File: src/rtl/reset_seq_sched_if.sv
// Request/status bundle between the reset-release scheduler and its surroundings.
// master drives enables and request pulses; slave is the scheduler itself.
interface reset_seq_sched_if #(
  parameter int NUM_DOMAINS = 4,
  parameter int ID_W        = ($clog2(NUM_DOMAINS) < 1) ? 1 : $clog2(NUM_DOMAINS)
);
  logic                   seq_en_i;
  logic [NUM_DOMAINS-1:0] rst_req_i;
  logic [NUM_DOMAINS-1:0] clk_en_o;
  logic [NUM_DOMAINS-1:0] rst_n_o;
  logic                   busy_o;
  logic                   done_o;
  logic [ID_W-1:0]        done_id_o;
  logic [NUM_DOMAINS-1:0] pending_o;

  modport master (
    output seq_en_i, rst_req_i,
    input  clk_en_o, rst_n_o, busy_o, done_o, done_id_o, pending_o
  );

  modport slave (
    input  seq_en_i, rst_req_i,
    output clk_en_o, rst_n_o, busy_o, done_o, done_id_o, pending_o
  );
endinterface

File: src/rtl/reset_seq_sched.sv
// Round-robin reset-release scheduler: per domain, gate clock + hold reset, run clock
// with reset held, release reset and settle, then pulse done. All outputs registered.
module reset_seq_sched #(
  parameter int NUM_DOMAINS = 4,
  parameter int PRE_CYCLES  = 5,
  parameter int HOLD_CYCLES = 6,
  parameter int POST_CYCLES = 7,
  parameter int CNT_W       = 5,
  parameter int ID_W        = ($clog2(NUM_DOMAINS) < 1) ? 1 : $clog2(NUM_DOMAINS)
) (
  input  logic              clk,
  input  logic              reset,
  reset_seq_sched_if.slave  bus
);

  typedef enum logic [2:0] {
    IDLE    = 3'd0,
    GATE    = 3'd1,
    CLK_ON  = 3'd2,
    RELEASE = 3'd3,
    DONE    = 3'd4
  } state_t;

  state_t                 state, state_nxt;
  logic [CNT_W-1:0]       cnt, cnt_nxt;
  logic [ID_W-1:0]        cur, cur_nxt;
  logic [ID_W-1:0]        ptr, ptr_nxt;
  logic [NUM_DOMAINS-1:0] pending, pending_nxt;
  logic [NUM_DOMAINS-1:0] clk_en, clk_en_nxt;
  logic [NUM_DOMAINS-1:0] rst_n, rst_n_nxt;
  logic                   busy, busy_nxt;
  logic                   done, done_nxt;
  logic [ID_W-1:0]        done_id, done_id_nxt;

  logic                   grant_vld;
  logic [ID_W-1:0]        grant_id;
  logic [ID_W-1:0]        arb_idx;

  // Scan downward so the last hit is the one closest to (at or above) the pointer.
  always_comb begin
    grant_vld = 1'b0;
    grant_id  = '0;
    arb_idx   = '0;
    for (int i = NUM_DOMAINS - 1; i >= 0; i--) begin
      arb_idx = ID_W'((int'(ptr) + i) % NUM_DOMAINS);
      if (pending[arb_idx]) begin
        grant_vld = 1'b1;
        grant_id  = arb_idx;
      end
    end
  end

  always_ff @(posedge clk) begin
    if (!reset) begin
      state   <= IDLE;
      cnt     <= '0;
      cur     <= '0;
      ptr     <= '0;
      pending <= '1;
      clk_en  <= '0;
      rst_n   <= '0;
      busy    <= 1'b0;
      done    <= 1'b0;
      done_id <= '0;
    end else begin
      state   <= state_nxt;
      cnt     <= cnt_nxt;
      cur     <= cur_nxt;
      ptr     <= ptr_nxt;
      pending <= pending_nxt;
      clk_en  <= clk_en_nxt;
      rst_n   <= rst_n_nxt;
      busy    <= busy_nxt;
      done    <= done_nxt;
      done_id <= done_id_nxt;
    end
  end

  always_comb begin
    state_nxt = state;
    cnt_nxt   = cnt;
    cur_nxt   = cur;
    ptr_nxt   = ptr;
    unique case (state)
      IDLE: begin
        if (bus.seq_en_i && grant_vld) begin
          state_nxt = GATE;
          cur_nxt   = grant_id;
          cnt_nxt   = '0;
          ptr_nxt   = (grant_id == ID_W'(NUM_DOMAINS - 1)) ? '0 : grant_id + ID_W'(1);
        end
      end
      GATE: begin
        if (cnt == CNT_W'(PRE_CYCLES - 1)) begin
          state_nxt = CLK_ON;
          cnt_nxt   = '0;
        end else begin
          cnt_nxt = cnt + CNT_W'(1);
        end
      end
      CLK_ON: begin
        if (cnt == CNT_W'(HOLD_CYCLES - 1)) begin
          state_nxt = RELEASE;
          cnt_nxt   = '0;
        end else begin
          cnt_nxt = cnt + CNT_W'(1);
        end
      end
      RELEASE: begin
        if (cnt == CNT_W'(POST_CYCLES - 1)) begin
          state_nxt = DONE;
          cnt_nxt   = '0;
        end else begin
          cnt_nxt = cnt + CNT_W'(1);
        end
      end
      DONE: begin
        state_nxt = IDLE;
        cnt_nxt   = '0;
      end
      default: begin
        state_nxt = IDLE;
        cnt_nxt   = '0;
      end
    endcase
  end

  // Next values of the registered outputs; new requests are OR-ed in last so set beats clear.
  always_comb begin
    pending_nxt = pending;
    clk_en_nxt  = clk_en;
    rst_n_nxt   = rst_n;
    done_id_nxt = done_id;
    if (state == IDLE && state_nxt == GATE) begin
      pending_nxt[grant_id] = 1'b0;
      clk_en_nxt[grant_id]  = 1'b0;
      rst_n_nxt[grant_id]   = 1'b0;
    end
    if (state == GATE && state_nxt == CLK_ON) begin
      clk_en_nxt[cur] = 1'b1;
    end
    if (state == CLK_ON && state_nxt == RELEASE) begin
      rst_n_nxt[cur] = 1'b1;
    end
    if (state_nxt == DONE) begin
      done_id_nxt = cur;
    end
    done_nxt    = (state_nxt == DONE);
    busy_nxt    = (state_nxt != IDLE);
    pending_nxt = pending_nxt | bus.rst_req_i;
  end

  assign bus.clk_en_o  = clk_en;
  assign bus.rst_n_o   = rst_n;
  assign bus.busy_o    = busy;
  assign bus.done_o    = done;
  assign bus.done_id_o = done_id;
  assign bus.pending_o = pending;

endmodule

File: src/flat_wrapper.sv
// flat-port wrapper written by rule: the top's interface ports become plain ports
module reset_seq_sched_flat 
#(
  parameter int NUM_DOMAINS = 4,
  parameter int PRE_CYCLES  = 5,
  parameter int HOLD_CYCLES = 6,
  parameter int POST_CYCLES = 7,
  parameter int CNT_W       = 5,
  parameter int ID_W        = ($clog2(NUM_DOMAINS) < 1) ? 1 : $clog2(NUM_DOMAINS)
)
  (clk, reset, bus_seq_en_i, bus_rst_req_i, bus_clk_en_o, bus_rst_n_o, bus_busy_o, bus_done_o, bus_done_id_o, bus_pending_o);
  reset_seq_sched_if #(.NUM_DOMAINS(NUM_DOMAINS), .ID_W(ID_W)) bus_i ();
  input  logic clk;
  input  logic reset;
  input wire logic [$bits(bus_i.seq_en_i)-1:0] bus_seq_en_i;
  input wire logic [$bits(bus_i.rst_req_i)-1:0] bus_rst_req_i;
  output wire logic [$bits(bus_i.clk_en_o)-1:0] bus_clk_en_o;
  output wire logic [$bits(bus_i.rst_n_o)-1:0] bus_rst_n_o;
  output wire logic [$bits(bus_i.busy_o)-1:0] bus_busy_o;
  output wire logic [$bits(bus_i.done_o)-1:0] bus_done_o;
  output wire logic [$bits(bus_i.done_id_o)-1:0] bus_done_id_o;
  output wire logic [$bits(bus_i.pending_o)-1:0] bus_pending_o;
  assign bus_i.seq_en_i = bus_seq_en_i;
  assign bus_i.rst_req_i = bus_rst_req_i;
  assign bus_clk_en_o = bus_i.clk_en_o;
  assign bus_rst_n_o = bus_i.rst_n_o;
  assign bus_busy_o = bus_i.busy_o;
  assign bus_done_o = bus_i.done_o;
  assign bus_done_id_o = bus_i.done_id_o;
  assign bus_pending_o = bus_i.pending_o;
  reset_seq_sched #(.NUM_DOMAINS(NUM_DOMAINS), .PRE_CYCLES(PRE_CYCLES), .HOLD_CYCLES(HOLD_CYCLES), .POST_CYCLES(POST_CYCLES), .CNT_W(CNT_W), .ID_W(ID_W)) u_core (.clk(clk), .reset(reset), .bus(bus_i));
endmodule
File: config.mk
export PLATFORM = ihp-sg13g2
export DESIGN_NAME = reset_seq_sched_flat
export DESIGN_NICKNAME = d
export VERILOG_FILES = /design/src/rtl/reset_seq_sched_if.sv /design/src/rtl/reset_seq_sched.sv /design/src/flat_wrapper.sv
export SDC_FILE = /design/constraint.sdc
export NUM_CORES = 1
export LEC_CHECK = 0
export ABC_CLOCK_PERIOD_IN_PS = 3000
export BUFFER_PORTS_ARGS = -buffer_cell sg13g2_buf_2
export CORE_ASPECT_RATIO = 0.9
export CORE_MARGIN = 18
export CORE_UTILIZATION = 61
export CTS_BUF_LIST = sg13g2_buf_8 sg13g2_buf_16
export CTS_CLUSTER_DIAMETER = 120
export DETAILED_ROUTE_END_ITERATION = 6
export PLACE_DENSITY = 0.9
export SYNTH_ARGS = -nofsm -noshare
export SYNTH_HDL_FRONTEND = slang
export SYNTH_SLANG_ARGS = --single-unit
File: constraint.sdc
create_clock -name clk -period 3 [get_ports clk]
set_input_delay 0.45 -clock clk [delete_from_list [all_inputs] [get_ports clk]]
set_output_delay 0.45 -clock clk [all_outputs]
set_load 0.005 [all_outputs]
======== After elaboration in Yosys (flattened, before gate mapping) ========
Index checks and enable logic that the tools add are counted.
Widths: inputs -> output; s select.
word-level totals
  register bits after elaboration ......... 28
  bits of input ports ..................... 7
  output and inout port bits .............. 16
cells by class
  add/subtract/negate cells ............... 5
  $lt $le $gt $ge ......................... 8
  eq/ne operators ......................... 12
  muxes and demuxes ....................... 36
  bitwise gates (word level) .............. 7
  reductions and logical operators ........ 9
operators with widths
  operator             count
  $mux 4               5
  $mux 5               4
  $pmux 5 s4           1
  $lt 2x3->1 const B   6
  $eq 5x3->1 const B   3
  $and 4x4->4          3
  $eq 3x2->1 const B   4
  $mux 3               4
  $or 4x4->4           3
  $pmux 3 s4           1
  $mux 1               10
  $mux 2               5
  $bmux 1 s2           4
  $eq 3x1->1 const B   2
  $logic_and 1x1->1    6
  $add 5x1->5 const B  1
  $add 2x1->2 const B  2
  $add 2x2->2 const B  2
  $demux 1 s2          2
  $ge 2x1->1 const B   2
  $not 4->4            1
  $eq 3x3->1 const B   1
  $logic_not 3->1      1
  $reduce_bool 3->1    1
  3 further kinds      3

======== Logic depth before layout (Yosys ltp) ========
Gate-level depths: netlist of the first run.
  depth after elaboration ................. 16
  mapped depth ............................ 6

======== Worst setup path after synthesis of the first run ========
OpenSTA, ideal clock, no wires.
  kind .................................... in2reg
  start ................................... input port bus_seq_en_i
  end ..................................... register u_core.clk_en[3], in the netlist u_core.bus.clk_en_o[3]
  arrival time ............................ 0.975 ns
  required time ........................... 2.878 ns
  setup slack ............................. 1.903 ns
  stages .................................. 4
  path buffers ............................ 0
  cells stage by stage .................... nand3_1 > a21oi_2 > and2_2 > o21ai_1
on the way
  cells in the longest elaborated chain, start to end .. 8
  elaborated cells on any way between the ends .. 10
  classes of those cells .................. eq/ne (2); mux (4); bitwise (1); reduce/logical (3)
RTL lines
  element                 line                    RTL
  start: declaration      flat_wrapper.sv:15      input wire logic [$bits(bus_i.seq_en_i)-1:0] bus_seq_en_i;
  $logic_and 1x1->1 (*)   reset_seq_sched.sv:86   if (bus.seq_en_i && grant_vld) begin
  $mux 3 (*)              reset_seq_sched.sv:86
  $pmux 3 s4 (*)          reset_seq_sched.sv:84   unique case (state)
  $eq 3x1->1              reset_seq_sched.sv:134  if (state == IDLE && state_nxt == GATE) begin
  $logic_and 1x1->1       reset_seq_sched.sv:134
  $mux 4                  reset_seq_sched.sv:134
  $or 4x4->4 (no line)    n/a
  $mux 4 (*)              reset_seq_sched.sv:139  if (state == GATE && state_nxt == CLK_ON) begin
  end signal: assignment  reset_seq_sched.sv:71   clk_en <= clk_en_nxt;
  end: declaration        reset_seq_sched.sv:29   logic [NUM_DOMAINS-1:0] clk_en, clk_en_nxt;
Every way passes the cells marked *; elsewhere a longest branch is shown, timed or not.
A chain may end at the register's enable or synchronous reset.

======== Worst setup path in the final report of the first run ========
  start ................................... register u_core.state[1]
  end ..................................... register u_core.clk_en[0], in the netlist u_core.bus.clk_en_o[0]
on the way
  cells in the longest elaborated chain, start to end .. 7
  elaborated cells on any way between the ends .. 16
  classes of those cells .................. eq/ne (5); mux (7); bitwise (1); reduce/logical (3)
RTL lines
  element                             line                    RTL
  start: declaration                  reset_seq_sched.sv:24   state_t state, state_nxt;
  start signal: assignment            reset_seq_sched.sv:66   state <= state_nxt;
  $eq 3x2->1 (tied with other cells)  reset_seq_sched.sv:84
  $pmux 3 s4                          reset_seq_sched.sv:84
  $eq 3x1->1                          reset_seq_sched.sv:134
  $logic_and 1x1->1                   reset_seq_sched.sv:134
  $mux 4                              reset_seq_sched.sv:134
  $or 4x4->4 (no line)                n/a
  $mux 4 (*)                          reset_seq_sched.sv:139
Marks and branches as above.

==> qor.csv, run 1 <==
stage,metric,value,unit
power_and_ir_drop,power,762,uW
clocking,cts_resized,0,
final_layout,area_growth,18.7,%
clocking,cts_root_buffer,buf_8,
synthesis,yosysUniqueCellTypes,29,
die,die_w,107,um
die,num_io_pins,23,
global_route,grt_antenna_before_repair,0,
setup_path,r2r-start,u_core.state[1],
sta,fin_skew,0.00304,ns
die,initial_utilization,0.644,
drt,wl_per_cell,21.2,um
clocking,clk_latency,0.14,ns
setup_path,crit_required,3.01,ns
sta,final.setup.tns,0,ns
hold_path,holdCritPathClass,reg -> reg,
drt,routed_via_density,5.93,
sta,worst_slew_pin_slew,0.360,ns
final_layout,drive_gt1_frac,0.157,
drt,vias,1359,
run,cap_violations,0,
clocking,postCtsSetupBuffers,0,
placed_design,portBuffers,22,
power_and_ir_drop,vdd_ir_drop_max,3.07,mV
sta,hold_ws,0.293,ns
setup_path,startpoint,u_core.state[1],
final_layout,num_antenna_cells,0,
die,n_tap_cell,0,
synthesis,synth.ff_latch_count,27,
drt,wirelength,4.85,mm
global_route,grt_pass1_wl,8.01,mm
sta,slew_headroom,0.856,
clocking,clockBufferDepth,2,
global_route,grt_pass1_vias,1344,
clocking,numClockSinks,27,
clocking,tritoncts,built,
clocking,clk_pin_slew,0.03,ns
final_layout,stdcell_count,229,
final_layout,nets,237,
setup_path,r2r_setup_slack,1.72,ns
drt,drc,0,
drt,wl_metal3,2.15,mm
synthesis,synthCells,173,
hold_path,holdPathStages,2,
clocking,ctsHoldBuffers,0,
synthesis,ys_warn_count,1,
setup_path,r2r_cells,4,
drt,route.metal4.wl,112,um
sta,hold_viol_final,0,
setup_path,crit_arrival,1.29,ns
run_status,status,"finished, final reports clean",
die,die_y,99.5,um
global_route,overflow,0,
sta,grt_setup_unrepaired,false,
hold_path,holdCritStartpoint,u_core.bus.clk_en_o[2],
drt,ant_nets,0,
setup_path,r2r-end,u_core.bus.clk_en_o[0],
sta,fmax,782,MHz
final_layout,final_cell_mix,"27 x dfrbpq_1, 27 x tiehi, 22 x buf_2",
sta,setup_violations,0,
die,coreArea,0.00424,mm2
setup_path,critPathKind,reg -> reg,
placed_design,gp_congestion,0.489,
setup_path,crit_fanout,8,
drt,metal2_length,2.59,mm
power_and_ir_drop,power.density,235,mW/mm2
global_route,grt_max_degree,9,
drt,initialDrtViolationCount,60,
sta,min_period_over_period,0.426,
sta,min_period,1.28,ns
drt,dr.max_layer_used,Metal4,
synthesis,synth_area,0.00273,mm2
die,dieArea,0.0106,mm2
sta,finalMaxSlewViolations,0,
setup_path,critPathCaptureType,flip-flop,
setup_path,start_kind,flip-flop,
hold_path,hold_end,u_core.bus.clk_en_o[2],
drt,first_pass_iters,4,
global_route,grt_use_total,0.0688,
synthesis,seq_area_frac_synth,0.485,
synthesis,ys.flop_type,dfrbpq_1,
clocking,htree_levels,2,
clocking,cts_made_buffers,5,
synthesis,syn_avg_cell_area,15.8,um2
sta,fin_ws,1.72,ns
placed_design,place_inst,223,
sta,drv_fanout,0,
placed_design,place_worst_setup_slack,1.71,ns
die,rows,16,
placed_design,dp_hpwl,3.86,mm
power_and_ir_drop,leakage,0.0768,uW
## cell usage after synthesis, types with 2 or more instances
cell	n	share of area
nand2_1	15	0.040
nor2b_1	5	0.017
nor4_2	4	0.032
or4_1	3	0.016
and2_1	3	0.010
a22oi_1	2	0.0080
nor2_1	18	0.048
nand4_1	6	0.024
inv_1	10	0.020
nand2b_1	5	0.017
or2_1	4	0.013
a21o_1	4	0.019
buf_1	5	0.013
a21oi_1	13	0.043
dfrbpq_1	27	0.48
o21ai_1	16	0.053
mux2_1	3	0.020
nand3_1	12	0.040
and2_2	2	0.0080
nor3_1	5	0.017
nand3b_1	3	0.014
## cell type report
cell class	count	area (um2)
repair buffers	30	258
flip-flops and latches	27	1320
multi-input cells	129	1280
inverters	10	54.4
tie cells	27	196
clock buffers	5	118
fillers	199	1000
clock inverters	1	5.44
## report_power, final
group          internal [uW]  switching (uW)
Combinational           20.9            37.3
Sequential               492            7.43
Clock                    124            80.1
## worst max-delay path, cell delays in order (launching register included)
cell and delay (ns):
dfrbpq_1 0.24, nor3_2 0.20, nand3_1 0.30, nor4_2 0.30, o21ai_1 0.11
## through the flow
stage                     area, um2   util
after floorplan                2920      -
after global placement         3120  0.735
after detailed placement       3120  0.735
after CTS                      3240  0.764
after global routing           3240  0.764
final                          3240  0.764
## state kept, by name, summed over array words and instances (netlist names), 2 cells and up
name                  count
u_core.cnt                5
u_core.state              2
u_core.cur                2
u_core.ptr                2
u_core.bus.rst_n_o        4
u_core.bus.pending_o      4
u_core.bus.clk_en_o       4
u_core.bus.done_id_o      2
## routing by layer
layer | up-vias | global-route usage
Metal1 | 717 | -
Metal2 | 617 | 0.179
Metal3 | 25 | 0.106
Metal4 | 0 | 0
Metal5 | - | 0
## how the worst max path moves through the flow
stage | endpoint | slack, ns | cells past startpoint
after CTS | u_core.bus.clk_en_o[0] | 1.71 | 4
final | u_core.bus.clk_en_o[0] | 1.72 | 4
after floorplan | u_core.bus.clk_en_o[3] | 1.90 | 4
after detailed placement | u_core.bus.rst_n_o[3] | 1.71 | 6
after global routing | u_core.bus.clk_en_o[3] | 1.61 | 5
after global placement | u_core.bus.rst_n_o[0] | 1.74 | 4
## cells by family (layout without fill, tap and decap cells)
group                  count (synthesis)  after routing  synth area share
AO/OA/AOI/OAI                         37             37             0.134
buffers and inverters                 16             46            0.0419
flip-flops                            27             27             0.485
multiplexers                           4              4            0.0273
other                                  1             27           0.00266
AND/OR/NAND/NOR                       88             88             0.310
Note: power is estimated with default switching activity, not from simulation.
==> inputs of run 2 (changes only) <==
Settings changed: ABC_CLOCK_PERIOD_IN_PS 3000 to 1040, CORE_UTILIZATION 61 to 51, PLACE_DENSITY 0.9 to 0.81.
Clock period 3 ns to 1.04 ns, I/O delays scaled along.
==> run 2 against run 1 <==
The flow now finishes with violations (negative setup slack). Global-route usage decreased by 0.40 points. Via count increased by 15%. Worst setup slack got worse by 1.8 ns. Total power increased to 3.0 times the previous value. Cell area increased by 13%. Maximum frequency increased by 18%. Routed wire length increased by 20%. Final cell count increased by 17%. Critical path depth increased by 3. Sequential share of layout area decreased by 4.2 points. Clock power increased to 3.1 times the previous value. Highest routed layer unchanged.
==> qor.csv, run 2 (synthesized netlist as in run 1, its figures left out) <==
stage,metric,value,unit
final_layout,top_register,u_core.cnt,
placed_design,portBuffers,22,
die,coreArea,0.00523,mm2
clocking,clockBufferDepth,2,
die,dieArea,0.0119,mm2
global_route,overflow,0,
final_layout,largest_reg_flops,5,
clocking,htree_levels,2,
final_layout,num_antenna_cells,0,
drt,ant_nets,0,
clocking,numClockSinks,27,
setup_path,crit_required,1.06,ns
clocking,tritoncts,built,
setup_path,crit_arrival,1.11,ns
clocking,cts_made_buffers,5,
final_layout,final_common_cell,buf_2,
setup_path,start_kind,flip-flop,
global_route,grtUsagemetal4,0,
global_route,grt_pass1_vias,1422,
clocking,ctsHoldBuffers,0,
setup_path,critPathCaptureType,flip-flop,
power_and_ir_drop,power.density,630,mW/mm2
global_route,grt_pass1_wl,8.54,mm
clocking,clk_latency,0.15,ns
placed_design,gp_congestion,0.468,
drt,drc,0,
sta,fmax,919,MHz
sta,hold_viol_final,0,
global_route,grt_use_metal3,0.0965,
global_route,grt_use_metal2,0.172,
sta,worst_slew_pin_slew,0.224,ns
final_layout,drive_gt1_frac,0.287,
clocking,cts_root_buffer,buf_8,
final_layout,area_growth,33.6,%
power_and_ir_drop,leakage,0.121,uW
setup_path,crit_fanout,5,
final_layout,nets,274,
drt,vias,1563,
drt,initialDrtViolationCount,149,
sta,drv_fanout,0,
run,cap_violations,0,
die,num_io_pins,23,
final_layout,final_cell_mix,"38 x buf_2, 28 x buf_1, 27 x tiehi",
setup_path,critPathKind,reg -> reg,
die,die_w,113,um
setup_path,startpoint,u_core.bus.pending_o[0],
die,rows,18,
hold_path,holdCritPathClass,in -> reg,
final_layout,fin_util,0.698,
sta,fin_skew,0.00474,ns
die,die_y,105,um
drt,wl_per_cell,21.8,um
die,initial_utilization,0.522,
sta,slew_headroom,0.911,
global_route,busiest_layer,Metal2,
drt,routed_via_density,5.83,
final_layout,final_cell_area,0.00365,mm2
setup_path,r2r-start,u_core.bus.pending_o[0],
run_status,status,"complete, but fails checks",
clocking,clk_pin_slew,0.03,ns
global_route,grt_antenna_before_repair,0,
sta,finalMaxSlewViolations,0,
run_status,violations,negative setup slack,
placed_design,place_worst_setup_slack,-0.0551,ns
drt,wirelength,5.84,mm
global_route,grt_max_degree,9,
placed_design,dp_hpwl,3.92,mm
hold_path,holdCritStartpoint,bus_rst_req_i[3],
power_and_ir_drop,vdd_ir_drop_max,5.34,mV
sta,hold_ws,0.182,ns
power_and_ir_drop,power,2300,uW
sta,min_period_over_period,1.05,
drt,first_pass_iters,4,
sta,setup_violations,3,
global_route,grt_use_total,0.0648,
sta,grt_setup_unrepaired,true,
sta,min_period,1.09,ns
sta,fin_ws,-0.0478,ns
die,n_tap_cell,0,
placed_design,place_area,0.00329,mm2
[run 2: cell types whose count changed in the layout (fill, tap and decap cells not counted), sizes merged]
cell | before | now
buf | 35 | 72
inv | 11 | 13
[run 2: timing repair]
action	4_1_cts	5_1_grt
hold endpoints to repair	0	0
pin swaps	8	27
endpoints found under the setup margin	7	25
gates resized for setup	8	24
setup buffers	6	11
[run 2: area by class of cell]
cell class | instances | area (um2)
fill | 247 | 1580
multi-input combinational | 129 | 1360
sequential | 27 | 1340
timing repair buffer | 67 | 562
tie | 27 | 196
clock buffer | 5 | 118
inverter | 10 | 56.2
clock inverter | 3 | 16.3
[run 2: routing by layer]
metal   part of all wire  wire length [um]  vias up
Metal1                 -                 -      791
Metal2              0.53              3100      696
Metal4             0.067               389        0
Metal5                 0                 0        -
Metal3              0.40              2340       76
[run 2: per-stage QoR]
step / instances / TNS, ns
after global routing: 268 / -0.723
after CTS: 258 / 0
final: 268 / -0.0930
after detailed placement: 244 / -0.124
after global placement: 244 / -0.00800
after floorplan: 199 / 0
[run 2: worst paths after layout]
check | end | slack, ns | cells past startpoint
min reg2reg | u_core.bus.rst_n_o[0] | 0.29 | 2
max | u_core.ptr[1] | -0.05 | 7
min | u_core.bus.pending_o[3] | 0.18 | 3
max reg2reg | u_core.ptr[1] | -0.05 | 7
[run 2: critical path: stages, from the launching register on]
cell      delay [ns]
dfrbpq_2        0.20
buf_1           0.08
nor2b_2         0.09
or4_1           0.23
a21oi_2         0.10
buf_1           0.10
nand3_1         0.09
nand3_1         0.07
[run 2: power by group]
group          internal (uW)  switching, uW
Combinational           94.6            130
Clock                    364            262
Sequential              1420           24.5
Total                   1880            416
==> inputs of run 3 (changes only) <==
Settings changed: CORE_UTILIZATION 51 to 40, PLACE_DENSITY 0.81 to 0.66, TNS_END_PERCENT set to 50.
==> run 3 against run 2 <==
The flow now finishes without violations. Total power down 0.59%. Routed wire length down 10%. Hold slack better by 0.0061 ns. Sequential share of layout area up 0.41 points. Sequential cell count did not move. Via count shrank 11%. Core utilization is 15 points lower. Maximum frequency grew 9.3%. Clock-buffer cell count did not move. Critical endpoint is now u_core.bus.clk_en_o[3]. Largest cell class is now registers. Highest routed layer unchanged.
==> qor.csv, run 3 (synthesized netlist as in run 1, its figures left out) <==
stage,metric,value,unit
drt,vias,1398,
global_route,grt_pass1_vias,1444,
setup_path,critPathCaptureType,flip-flop,
power_and_ir_drop,p_clk_frac,0.279,
setup_path,crit_fanout,7,
power_and_ir_drop,power,2280,uW
sta,drv_fanout,0,
global_route,busiest_layer,Metal2,
global_route,grt_antenna_before_repair,0,
power_and_ir_drop,leakage,0.197,uW
sta,slew_headroom,0.912,
setup_path,crit_chain,buf_8 -> or2_1 -> nor4_2 -> buf_2 -> nand4_1 -> o21ai_1,
final_layout,area_growth,32.1,%
final_layout,num_antenna_cells,0,
placed_design,place_inst,250,
power_and_ir_drop,power_frac_seq,0.632,
clocking,htree_levels,2,
power_and_ir_drop,p_sw,411,uW
clocking,clk_pin_slew,0.03,ns
clocking,clk_latency,0.15,ns
placed_design,portBuffers,22,
power_and_ir_drop,p_sw_frac,0.180,
drt,first_pass_iters,4,
power_and_ir_drop,power_frac_comb,0.090,
sta,fin_ws,0.0449,ns
sta,min_period,0.995,ns
sta,fin_skew,0.00582,ns
power_and_ir_drop,power.density,634,mW/mm2
clocking,tritoncts,built,
die,num_io_pins,23,
clocking,cts_made_buffers,5,
placed_design,place_worst_setup_slack,-0.0621,ns
setup_path,path_buf_inv,2,
sta,setup_violations,0,
sta,min_period_over_period,0.957,
drt,wl_per_cell,19.7,um
global_route,overflow,0,
final_layout,fillerInstances,385,
placed_design,dp_hpwl,4.07,mm
final_layout,largest_reg_flops,5,
die,initial_utilization,0.418,
setup_path,crit_slowest_cell,dfrbpq_2,
power_and_ir_drop,vdd_ir_drop_max,6.39,mV
final_layout,final_cell_area,0.00361,mm2
drt,ant_nets,0,
sta,hold_viol_final,0,
sta,hold_ws,0.188,ns
die,n_tap_cell,0,
die,coreArea,0.00653,mm2
setup_path,crit_family,simple AND/OR/NAND/NOR gates,
sta,grt_setup_unrepaired,true,
global_route,grt_use_metal3,0.0858,
global_route,grt_use_metal2,0.139,
clocking,cts_root_buffer,buf_8,
sta,fmax,1000,MHz
clocking,numClockSinks,27,
sta,finalMaxSlewViolations,0,
run,cap_violations,0,
run_status,status,"finished, final reports clean",
drt,wirelength,5.25,mm
setup_path,crit_required,1.06,ns
final_layout,stdcell_count,266,
setup_path,crit_arrival,1.01,ns
sta,worst_slew_pin_slew,0.221,ns
global_route,grtUsagemetal4,0.000352,
global_route,grt_use_total,0.0541,
global_route,grt_max_degree,9,
power_and_ir_drop,internal_power,1870,uW
final_layout,final_common_cell,buf_2,
drt,routed_via_density,5.26,
setup_path,slowest_delay,0.20,ns
die,rows,20,
setup_path,crit_cells,6,
final_layout,drive_gt1_frac,0.241,
placed_design,gp_congestion,0.457,
die,die_y,114,um
die,die_w,123,um
hold_path,holdPathStages,3,
hold_path,holdCritPathClass,in -> reg,
final_layout,final_cell_mix,"32 x buf_2, 30 x buf_1, 27 x tiehi",
drt,initialDrtViolationCount,89,
placed_design,place_area,0.00332,mm2
final_layout,nets,272,
die,dieArea,0.0141,mm2
setup_path,critPathKind,reg -> reg,
setup_path,r2r_cells,6,
global_route,grt_pass1_wl,8.50,mm
clocking,clockBufferDepth,2,
drt,drc,0,
final_layout,top_register,u_core.cnt,
setup_path,start_kind,flip-flop,
==> run 3: final cells by class <==
cell class / instances / area (um2) / share of cell area
sequential: 27 / 1340 / 0.371
multi-input combinational: 129 / 1310 / 0.363
timing repair buffer: 65 / 570 / 0.158
tie: 27 / 196 / 0.0544
clock buffer: 5 / 118 / 0.0327
inverter: 10 / 58.1 / 0.0161
clock inverter: 3 / 16.3 / 0.00453
==> run 3: stage by stage <==
step | utilization | TNS (ns)
global route | 0.552 | -0.131
global placement | 0.509 | -0.119
detailed placement | 0.509 | -0.243
finish | 0.552 | 0
floorplan | - | -0.00311
CTS | 0.536 | 0
==> run 3: final timing paths <==
| path | start | endpoint | slack, ns |
|---|---|---|---|
| hold reg to reg | u_core.bus.rst_n_o[1] | u_core.bus.rst_n_o[1] | 0.30 |
| setup reg to reg | u_core.state[1] | u_core.bus.clk_en_o[3] | 0.04 |
| setup / recovery | u_core.state[1] | u_core.bus.clk_en_o[3] | 0.04 |
| hold / removal | bus_rst_req_i[0] | u_core.bus.pending_o[0] | 0.19 |
==> run 3: power by group through the flow <==
stage          logic, uW  registers (uW)  clock network, uW
6_report             205            1440                637
5_1_grt              231            1440                699
4_1_cts              196            1440                654
3_5_place_dp         191            1450                  0
3_3_place_gp         190            1450                  0
2_1_floorplan        127            1450                  0
==> run 3: worst register-to-register path, stage by stage (launching register included) <==
cell	delay, ns
dfrbpq_2	0.20
buf_8	0.08
or2_1	0.16
nor4_2	0.13
buf_2	0.13
nand4_1	0.12
o21ai_1	0.05
==> run 3: routing by layer <==
metal   vias to the layer above  share of wire  wire length (um)
Metal1                      786              -                 -
Metal2                      602           0.53              2800
Metal3                       10           0.46              2420
Metal4                        0         0.0051                27
Metal5                        -              0                 0
==> run 3: what timing repair did <==
item,4_1_cts,5_1_grt
hold buffers,0,0
pin swaps,4,19
setup buffers,3,5
setup endpoints to repair,12,21
hold endpoints to repair,0,0
resized for setup,5,16
